File: config.mk
export PLATFORM = asap7
export DESIGN_NAME = if_fetch_ctrl
export DESIGN_NICKNAME = d
export VERILOG_FILES = /design/src/rtl/if_fetch_ctrl.sv
export SDC_FILE = /design/constraint.sdc
export NUM_CORES = 1
export LEC_CHECK = 0
export BUFFER_PORTS_ARGS = -buffer_cell BUFx2_ASAP7_75t_R
export CAP_MARGIN = 20
export CORE_MARGIN = 1.2
export CORE_UTILIZATION = 55
export CORNER = WC
export CTS_BUF_LIST = BUFx8_ASAP7_75t_R
export CTS_CLUSTER_DIAMETER = 25
export DETAILED_ROUTE_END_ITERATION = 7
export GPL_TIMING_DRIVEN = 1
export PLACE_DENSITY = 0.84
export SLEW_MARGIN = 30
export SYNTH_ARGS = -nofsm -noshare
export SYNTH_HDL_FRONTEND = slang
export SYNTH_SLANG_ARGS = --single-unit
File: constraint.sdc
# times in ps, capacitances in fF
create_clock -name clk -period 810 [get_ports clk]
set_clock_uncertainty 5 [all_clocks]
set_input_delay 121.5 -clock clk [delete_from_list [all_inputs] [get_ports clk]]
set_output_delay 121.5 -clock clk [all_outputs]
set_load 5 [all_outputs]
File: src/rtl/if_fetch_ctrl.sv
// Instruction fetch sequencer: owns the fetch PC, keeps one memory request outstanding
// and buffers the returned entry toward decode. Optional response watchdog: IF_RSP_TIMEOUT_EN.
module if_fetch_ctrl #(
    parameter int                  PC_WIDTH       = 32,
    parameter int                  INSTR_WIDTH    = 32,
    parameter logic [PC_WIDTH-1:0] RESET_PC       = '0,
    parameter int                  TIMEOUT_CYCLES = 16
) (
    input  logic                   clk,
    input  logic                   rst_n,
    input  logic                   redirect_valid_i,
    input  logic [PC_WIDTH-1:0]    redirect_pc_i,
    output logic                   mem_req_o,
    output logic [PC_WIDTH-1:0]    mem_addr_o,
    input  logic                   mem_gnt_i,
    input  logic                   mem_rsp_valid_i,
    input  logic [INSTR_WIDTH-1:0] mem_rsp_instr_i,
    input  logic                   mem_rsp_err_i,
    output logic                   if_valid_o,
    input  logic                   if_ready_i,
    output logic [PC_WIDTH-1:0]    if_pc_o,
    output logic [INSTR_WIDTH-1:0] if_instr_o,
    output logic                   if_pc_misalign_o,
    output logic                   if_bus_err_o
);

    typedef enum logic [2:0] {IDLE, REQ, WAIT, DROP, HOLD, HALT} state_t;

    state_t                 state_q, state_d;
    logic [PC_WIDTH-1:0]    pc_q, pc_d;
    logic [PC_WIDTH-1:0]    buf_pc_q;
    logic [INSTR_WIDTH-1:0] buf_instr_q, ld_instr;
    logic                   buf_mis_q, buf_err_q;
    logic                   ld, ld_mis, ld_err;
    logic                   misaligned;
    logic                   timeout;

    assign misaligned = (pc_q[1:0] != 2'b00);

`ifdef IF_RSP_TIMEOUT_EN
    localparam int CNT_W = $clog2(TIMEOUT_CYCLES + 1);
    logic [CNT_W-1:0] cnt_q;
    logic             waiting;

    assign waiting = (state_q == WAIT) || (state_q == DROP);
    assign timeout = waiting && (cnt_q == CNT_W'(TIMEOUT_CYCLES - 1));

    // Restart the watchdog on every entry into a waiting state; a redirect within DROP keeps counting.
    always_ff @(posedge clk or negedge rst_n) begin
        if (!rst_n) begin
            cnt_q <= '0;
        end else if ((state_d == WAIT || state_d == DROP) && (state_d != state_q)) begin
            cnt_q <= '0;
        end else if (waiting) begin
            cnt_q <= cnt_q + CNT_W'(1);
        end
    end
`else
    logic unused_timeout_cfg;
    assign unused_timeout_cfg = (TIMEOUT_CYCLES == 0);
    assign timeout = 1'b0;
`endif

    always_comb begin
        state_d   = state_q;
        pc_d      = pc_q;
        mem_req_o = 1'b0;
        ld        = 1'b0;
        ld_instr  = '0;
        ld_mis    = 1'b0;
        ld_err    = 1'b0;

        case (state_q)
            IDLE: state_d = REQ;
            REQ: begin
                if (misaligned) begin
                    ld      = 1'b1;
                    ld_mis  = 1'b1;
                    state_d = HOLD;
                end else begin
                    mem_req_o = 1'b1;
                    if (mem_gnt_i) state_d = WAIT;
                end
            end
            WAIT: begin
                if (mem_rsp_valid_i) begin
                    ld       = 1'b1;
                    ld_instr = mem_rsp_instr_i;
                    ld_err   = mem_rsp_err_i;
                    state_d  = HOLD;
                end else if (timeout) begin
                    ld      = 1'b1;
                    ld_err  = 1'b1;
                    state_d = HOLD;
                end
            end
            DROP: if (mem_rsp_valid_i || timeout) state_d = REQ;
            HOLD: begin
                if (if_ready_i) begin
                    if (buf_mis_q || buf_err_q) begin
                        state_d = HALT;
                    end else begin
                        pc_d    = pc_q + PC_WIDTH'(4);
                        state_d = REQ;
                    end
                end
            end
            HALT: state_d = HALT;
            default: state_d = IDLE;
        endcase

        // A granted-but-unanswered request must still be drained, hence DROP.
        if (redirect_valid_i && (state_q != IDLE)) begin
            pc_d = redirect_pc_i;
            ld   = 1'b0;
            case (state_q)
                REQ:       state_d = (mem_req_o && mem_gnt_i) ? DROP : REQ;
                WAIT, DROP: state_d = (mem_rsp_valid_i || timeout) ? REQ : DROP;
                default:   state_d = REQ;
            endcase
        end
    end

    always_ff @(posedge clk or negedge rst_n) begin
        if (!rst_n) begin
            state_q     <= IDLE;
            pc_q        <= RESET_PC;
            buf_pc_q    <= '0;
            buf_instr_q <= '0;
            buf_mis_q   <= 1'b0;
            buf_err_q   <= 1'b0;
        end else begin
            state_q <= state_d;
            pc_q    <= pc_d;
            if (ld) begin
                buf_pc_q    <= pc_q;
                buf_instr_q <= ld_instr;
                buf_mis_q   <= ld_mis;
                buf_err_q   <= ld_err;
            end
        end
    end

    assign mem_addr_o       = pc_q;
    assign if_valid_o       = (state_q == HOLD);
    assign if_pc_o          = buf_pc_q;
    assign if_instr_o       = buf_instr_q;
    assign if_pc_misalign_o = buf_mis_q;
    assign if_bus_err_o     = buf_err_q;

endmodule

### After elaboration in Yosys (flattened, before gate mapping)

Cells that the tools add are included.

| word-level totals | value |
|---|---|
| flip-flop bits (word level) | 101 |
| bits of input ports | 71 |
| output and inout port bits | 100 |
| word-level logic and storage cells | 54 |

| cells by class | value |
|---|---|
| add/sub/neg operators | 1 |
| equal/unequal tests | 10 |
| multiplexer cells | 26 |
| reductions and logical operators | 11 |

Operators by type and width:

| operator | number |
|---|---|
| 32-bit 2-to-1 mux | 6 |
| 32-bit by 3-bit adder with 32-bit output (second input constant) | 1 |
| 3-bit 2-to-1 mux | 7 |
| 3-bit one-hot mux with 6 select lines | 1 |
| 1-bit 2-to-1 mux | 8 |
| 3-bit by 2-bit == test with 1-bit output (second input constant) | 2 |
| 3-bit == test (second input constant) | 2 |
| 3-bit inequality test (second input constant) | 2 |
| 2-bit nonzero test | 3 |
| 2-bit 2-to-1 mux | 2 |
| 4-bit inequality test (second input constant) | 1 |
| 2-bit one-hot mux with 2 select lines | 1 |
| 4-bit AND reduction | 1 |
| 3-bit by 1-bit == test with 1-bit output (second input constant) | 1 |
| 3-bit logical NOT | 1 |
| 3-bit by 1-bit inequality test with 1-bit output (second input constant) | 1 |
| 3-bit AND reduction | 1 |
| 3-bit nonzero test | 1 |
| 1-bit logical AND | 2 |
| 2-bit by 1-bit inequality test with 1-bit output (second input constant) | 1 |
| 1-bit one-hot mux with 2 select lines | 1 |
| 2-bit OR reduction | 1 |
| 1-bit logical OR | 1 |

### Depth between registers and ports, before layout

Gate-level depths: netlist of run 1.

| logic depth | value |
|---|---|
| depth after elaboration | 7 |
| depth in mapped cells | 7 |
| depth with buffers taken out | 5 |

### Worst setup path after synthesis of run 1

No wires, ideal clock.

| timing path | value |
|---|---|
| path type | register -> register |
| start point | register pc_q[2], in the netlist mem_addr_o[2] |
| end point | register pc_q[28], in the netlist mem_addr_o[28] |
| setup time | 13.8 ps |
| data arrival time | 467.0 ps |
| required time | 791.2 ps |
| slack | 324.2 ps |
| stages on the path, launching flop included | 8 |
| buffers on the path | 2 |
| period minus slack after synthesis | 485.8 ps |
| cells stage by stage | DFFASRHQNx1 -> OR4x1 -> BUFx6f -> OR4x1 -> BUFx6f -> OR3x1 -> XNOR2x1 -> AO222x2 |

| on the way | value |
|---|---|
| word-level cells in the longest chain between the ends | 5 |

RTL lines:

| what | line | source |
|---|---|---|
| start: declaration | 30 | `logic [PC_WIDTH-1:0] pc_q, pc_d;` |
| start signal: assignment | 134 | `pc_q <= pc_d;` |
| 32-bit by 3-bit adder with 32-bit output | 103 | `pc_d = pc_q + PC_WIDTH'(4);` |
| 32-bit 2-to-1 mux | 100 | `if (buf_mis_q \|\| buf_err_q) begin` |
| 32-bit 2-to-1 mux | 99 | `if (if_ready_i) begin` |
| 32-bit 2-to-1 mux | 73 | `case (state_q)` |
| 32-bit 2-to-1 mux | 113 | `if (redirect_valid_i && (state_q != IDLE)) begin` |

Every way passes these cells. The select of a mux whose other input is x is not followed.
A chain may end at the register's enable or synchronous reset.

### Final worst setup path of run 1

| timing path | value |
|---|---|
| start point | register state_q[2] |
| end point | register pc_q[10], in the netlist mem_addr_o[10] |

| on the way | value |
|---|---|
| word-level cells in the longest chain between the ends | 4 |
| elaborated cells on any way between the ends | 8 |
| those cells by class | eq/ne: 2; mux: 1; reduce/logical: 5 |

RTL lines:

| what | line | source |
|---|---|---|
| start: declaration | 29 | `state_t state_q, state_d;` |
| start signal: assignment | 133 | `state_q <= state_d;` |
| 3-bit nonzero test | 113 |  |
| 1-bit logical AND | 113 |  |
| 2-bit by 1-bit inequality test with 1-bit output (no line) / 2-bit nonzero test (equally long branches) | -- |  |
| 3-bit AND reduction (no line) | -- |  |

Several ways; a longest one is shown, not always the timed one.

==> results of run 1 <==
[sequential cells by signal, indices dropped and copies added, names as in the netlist]
register,cells
if_pc_o,32
if_bus_err_o,1
if_pc_misalign_o,1
if_instr_o,32
mem_addr_o,32
state_q,3
[through the flow]
step,hold slack [ps],setup WS [ps]
floorplan,83.7,324
global placement,89.1,242
detailed placement,90.6,257
CTS,57.9,258
global route,56.3,240
finish,55.2,252
[worst register-to-register path: stages (launching register included)]
cell,delay [ps]
DFFASRHQNx1,136
INVx1,57
AND4x1,129
NAND2x1,114
NOR2x1,40
AO221x1,47
[worst paths after layout]
kind	startpoint	endpoint	slack [ps]	cells past startpoint
max	state_q[2]	mem_addr_o[10]	252	5
min	rst_n	if_pc_o[23]	55	1
max reg2reg	state_q[2]	mem_addr_o[10]	252	5
min reg2reg	if_pc_misalign_o	if_pc_misalign_o	91	1
max in group asynchronous	rst_n	state_q[0]	534	4
min in group clk	mem_rsp_instr_i[6]	if_instr_o[6]	66	2
[layout by cell type, fill, tap and decap left out, types with 3 or more instances in the layout]
cell | synthesis | routed
AND3x1 | 40 | 40
NOR2x1 | 10 | 10
BUFx2 | 31 | 172
AO222x2 | 4 | 4
OR4x1 | 15 | 15
OAI22x1 | 7 | 7
OR3x1 | 11 | 11
AO21x1 | 95 | 95
NOR3x1 | 3 | 3
AO221x1 | 9 | 9
OA211x2 | 3 | 3
INVx1 | 111 | 112
BUFx8 | 0 | 11
NAND2x1 | 7 | 7
BUFx10 | 0 | 3
DFFASRHQNx1 | 101 | 101
OR5x1 | 4 | 4
OR4x2 | 4 | 4
OR2x2 | 8 | 8
AO32x1 | 13 | 13
AO22x1 | 3 | 3
OAI21x1 | 7 | 7
OA21x2 | 40 | 40
TIEHIx1 | 1 | 101
AND2x2 | 11 | 11
AND4x1 | 3 | 3
[power breakdown]
group          internal (mW)  switching [mW]
clock network         0.0376          0.0372
registers              0.156          0.0262
logic                  0.107           0.157
total                  0.301           0.221
[cells by family (layout without fill, tap and decap cells)]
logic type / count (synthesis) / in the layout
AND/OR/NAND/NOR: 118 / 118
AO/OA/AOI/OAI: 184 / 184
XOR/XNOR: 3 / 3
other: 1 / 101
flip-flops: 101 / 101
buffers and inverters: 150 / 312
[per-layer routing]
| metal | wire (µm) | up-vias | track usage, % |
|---|---|---|---|
| M7 | 0 | - | 0 |
| M6 | 0 | 0 | 0 |
| M5 | 102 | 0 | 4.30 |
| M4 | 307 | 104 | 5.29 |
| M3 | 849 | 590 | 21.1 |
| M2 | 574 | 3396 | 24.1 |
| M1 | - | 2306 | - |
[cell type report]
| cell class | instances | area share [%] |
|---|---|---|
| clock buffers | 11 | 1.97 |
| multi-input cells | 305 | 31.3 |
| well taps | 86 | 2.57 |
| tie cells | 101 | 4.52 |
| flip-flops and latches | 101 | 39.2 |
| clock inverters | 4 | 0.298 |
| repair buffers | 185 | 15.2 |
| inverters | 112 | 5.03 |
==> results.toml, run 1 <==
[status]
status = "finished, final reports clean"

[grt]
grt_pass1_vias = 5875
grt_max_degree = 69
track_usage_pct = 11.1
grt_pass1_wl_um = 2850
grt.overflow.total = 0

[cts]
cts_buffers = 9
post_cts_resized = 0
path_clk_slew_ps = 26
clock-sinks = 101
h-tree-depth = 3
postCtsSetupBuffers = 0
cts_tree = "built"
holdBufCountCts = 0
clkLatencyLatePin_ps = 78
root_buffer = "BUFx8"
cts_buffer_depth = 2

[setup_path]
cp_max_fo = 10
worst_ep_required_time_ps = 853
endpoint_kind = "register"
cp_slowest_stage_delay_ps = 136
crit_path_start_kind = "register"
worstSetupPathType = "register to register"
cp_slowest_cell = "DFFASRHQNx1"
cp_top_family = "simple AND/OR/NAND/NOR gates"
crit_buf_inv = 1
crit_chain = "INVx1 -> AND4x1 -> NAND2x1 -> NOR2x1 -> AO221x1"
cp_data_arrival_time_ps = 601

[timing]
finalCritPeriodShare_pct = 68.8
relSlewSlack_pct = 35.2
fin_tns_setup_ps = 0
max_freq_ghz = 1.79
finalHoldViolations = 0
final-setup-viol-count = 0
grt_setup_unrepaired = "false"
fin_crit_ps = 558
finalMaxSlewViolations = 0
worst_pin_slew_ps = 207

[cells_and_area]
multi_input_area_um2 = 30.5
insertedDiodeCount = 0
seqCellArea_um2 = 38.3
finalInstanceArea_um2 = 97.7
fin_nets = 886
nFillCells = 701
drive_above_1_share_pct = 33.2
areaGrowthSynthToFinish_pct = 27.3
layoutNonFillerInstCount = 905
postLayoutCoreUtil_pct = 71.5

[synthesis]
syn-mean-instance-area_um2 = 0.138
synth_area_um2 = 76.8
ys.flop_type = "DFFASRHQNx1"
ys_ff_latch = 101
syn_inst = 557
synth-compound-area-share_pct = 24.7
yosysMostFrequentCell = "INVx1"
synth_cell_types = 33
seq_area_frac_synth_pct = 49.9
synth_comb_area_leader = "compound AO/OA/AOI/OAI gates"
yosys.area.top_type_share_pct = 49.9
synth-simple-area-share_pct = 14.5
synth-async-reset-ratio_pct = 100
synth_top_area_cell = "DFFASRHQNx1"
synthXorXnorAreaFrac_pct = 0.665
synth_fa_ha_area_share_pct = 0
synthTopCellsByArea = "DFFASRHQNx1 50%, AO21x1 11%, INVx1 6.3%"
ys_warn_count = 1
ys_top_cells_by_count = "111 x INVx1, 101 x DFFASRHQNx1, 95 x AO21x1"

[drt]
drt-total-wl_um = 1830
detail-route-antenna-nets = 0
drtIter0Drc = 207
via_per_inst = 7.07
vias = 6396
wl_per_cell_um = 2.03
drc = 0
drtPass1Iterations = 4

[placed_design]
gp_congestion = 0.592
hpwlAfterDp_um = 1410
portBuffers = 170
dp.cells = 888
placed_cell_area_um2 = 94.9

[power]
power_mw = 0.523
irDropWorstVdd_mv = 3.11
powerDensity_mw_per_mm2 = 5350
leakagePower_nw = 986

[job]
timing.max_cap.violations = 0

[floorplan]
core_area_um2 = 137
dieWidth_um = 14.2
io_pins = 171
start_util_pct = 56.2
die_area_um2 = 202
fp-row-count = 43
die_h_um = 14.2

[min_path]
min_path_type = "input pin to asynchronous set/reset pin"
Power figures use the tool's default switching activity.
==> run 2: changes to the inputs <==
--- a/config.mk
+++ b/config.mk
@@ -8,13 +8,13 @@
 export BUFFER_PORTS_ARGS = -buffer_cell BUFx2_ASAP7_75t_R
 export CAP_MARGIN = 20
 export CORE_MARGIN = 1.2
-export CORE_UTILIZATION = 55
+export CORE_UTILIZATION = 49
 export CORNER = WC
 export CTS_BUF_LIST = BUFx8_ASAP7_75t_R
 export CTS_CLUSTER_DIAMETER = 25
 export DETAILED_ROUTE_END_ITERATION = 7
 export GPL_TIMING_DRIVEN = 1
-export PLACE_DENSITY = 0.84
+export PLACE_DENSITY = 0.79
 export SLEW_MARGIN = 30
 export SYNTH_ARGS = -nofsm -noshare
 export SYNTH_HDL_FRONTEND = slang
==> constraint.sdc (replaced) <==
# times in ps, capacitances in fF
create_clock -name clk -period 490 [get_ports clk]
set_clock_uncertainty 5 [all_clocks]
set_input_delay 73.5 -clock clk [delete_from_list [all_inputs] [get_ports clk]]
set_output_delay 73.5 -clock clk [all_outputs]
set_load 5 [all_outputs]
==> run 2 against run 1 <==
Net effect:
- utilization decreased by 6.7 points
- clock power increased by 72%
- sequential share of layout area down 0.20 points
- critical path depth grew 1
- first-iteration DRC count is 20% higher
- worst hold slack got worse by 44 ps
- register-to-register slack got worse by 230 ps
- final cell count increased by 2.1%
- wire length up 3.5%
- maximum frequency grew 20%
- non-clock buffer count rose by 14
- sequential cell count is the same
- critical endpoint is now mem_addr_o[25]
- largest power group unchanged
==> results.toml, run 2 (same netlist as run 1, synthesis figures left out) <==
[grt]
grt_max_degree = 49
grt.overflow.total = 0
track_usage_pct = 10.2
grt_pass1_vias = 6067
grt_pass1_wl_um = 3000

[floorplan]
start_util_pct = 50.7
die_h_um = 14.9
fp-row-count = 45
core_area_um2 = 152
die_area_um2 = 223
dieWidth_um = 14.9
io_pins = 171

[cells_and_area]
fin_nets = 900
insertedDiodeCount = 0
drive_above_1_share_pct = 34.5
postLayoutCoreUtil_pct = 64.8
layout_common_cells = "188 x BUFx2, 111 x INVx1, 101 x DFFASRHQNx1, 101 x TIEHIx1, 95 x AO21x1"
final_common_cell = "BUFx2"
layoutNonFillerInstCount = 924
areaGrowthSynthToFinish_pct = 27.9
finalInstanceArea_um2 = 98.2

[setup_path]
cp-startpoint = "mem_addr_o[5]"
r2r_cells = 6
crit_chain = "OR4x1 -> OR4x1 -> BUFx2 -> OA21x2 -> OA21x2 -> AO221x1"
cp_max_fo = 6
reg2reg_slack_ps = 27
cp_slowest_cell = "DFFASRHQNx1"
crit_path_start_kind = "register"
cp_top_family = "simple AND/OR/NAND/NOR gates"
cp_slowest_stage_delay_ps = 103
r2r_start = "mem_addr_o[5]"
cp_data_arrival_time_ps = 530
crit_buf_inv = 1
endpoint_kind = "register"
path_depth = 6
worstSetupPathType = "register to register"
worst_ep_required_time_ps = 557

[timing]
finalCritPeriodShare_pct = 94.6
finalHoldViolations = 0
max_freq_ghz = 2.16
worst_pin_slew_ps = 202
fin_crit_ps = 463
finalMaxSlewViolations = 0
final-setup-viol-count = 0
fin_tns_setup_ps = 0
grt_setup_unrepaired = "false"
relSlewSlack_pct = 36.9
holdWs_ps = 10.8

[drt]
route.m4.wl_um = 272
drtIter0Drc = 248
detail-route-antenna-nets = 0
topRoutingLayerUsed = "M5"
via_per_inst = 7.01
drt-total-wl_um = 1900
wl_per_cell_um = 2.05
drc = 0
drtPass1Iterations = 4
wl_m3_um = 884
vias = 6478
wirelength_m2_um = 643

[job]
timing.max_cap.violations = 0

[min_path]
min_path_type = "input pin to asynchronous set/reset pin"

[cts]
clkLatencyLatePin_ps = 80
cts_tree = "built"
cts_buffer_depth = 2
clock-sinks = 101
h-tree-depth = 3
path_clk_slew_ps = 30
cts_buffers = 9
root_buffer = "BUFx8"
holdBufCountCts = 0

[placed_design]
gp_congestion = 0.577
portBuffers = 170
hpwlAfterDp_um = 1420
dp.cells = 906
placed_cell_area_um2 = 95.6

[power]
leakagePower_nw = 975
irDropWorstVdd_mv = 2.56
powerDensity_mw_per_mm2 = 8890

[status]
status = "finished, final reports clean"
run 2: area by class of cell:
type | instances | area, µm²
inverters | 112 | 4.91
fillers | 810 | 53.3
clock buffers | 9 | 1.57
flip-flops and latches | 101 | 38.3
well taps | 90 | 2.62
tie cells | 101 | 4.42
multi-input cells | 305 | 30.5
repair buffers | 199 | 14.9
clock inverters | 7 | 0.933
run 2: worst register-to-register path, delay by kind of cell, from the launching register on:
kind / cells / stage delay, ps
DFF: 1 / 103
buffers and inverters: 1 / 54
AOI/OAI and AO/OA: 3 / 120
and+or+nand+nor: 2 / 174
run 2: metal layers:
metal,GRT usage [%],vias to the layer above
M7,0,-
M6,0,0
M5,4.02,0
M4,4.44,115
M3,19.4,594
M2,22.5,3435
M1,-,2334
run 2: metrics by stage:
stage | total power [mW] | worst slack (ps)
floorplan | 0.630 | 4.18
global placement | 0.740 | 36.4
detailed placement | 0.746 | 32.9
CTS | 0.874 | 9.13
global route | 0.903 | 16.7
finish | 0.873 | 26.6
run 2: what timing repair did:
item                       4_1_cts  5_1_grt
gates resized for setup          0        0
setup endpoints to repair        0        1
setup buffers                    0        2
run 2: worst paths after layout:
kind,end
worst max-delay path,mem_addr_o[25]
worst min-delay path,if_pc_o[27]
worst max register to register,mem_addr_o[25]
worst min register to register,if_pc_misalign_o
max in group asynchronous,if_instr_o[20]
min in group clk,if_instr_o[30]
run 2: report_power, final:
| group | internal (mW) | switching [mW] |
|---|---|---|
| sequential | 0.257 | 0.0378 |
| clock | 0.0564 | 0.0725 |
| combinational | 0.179 | 0.268 |
| total | 0.493 | 0.379 |
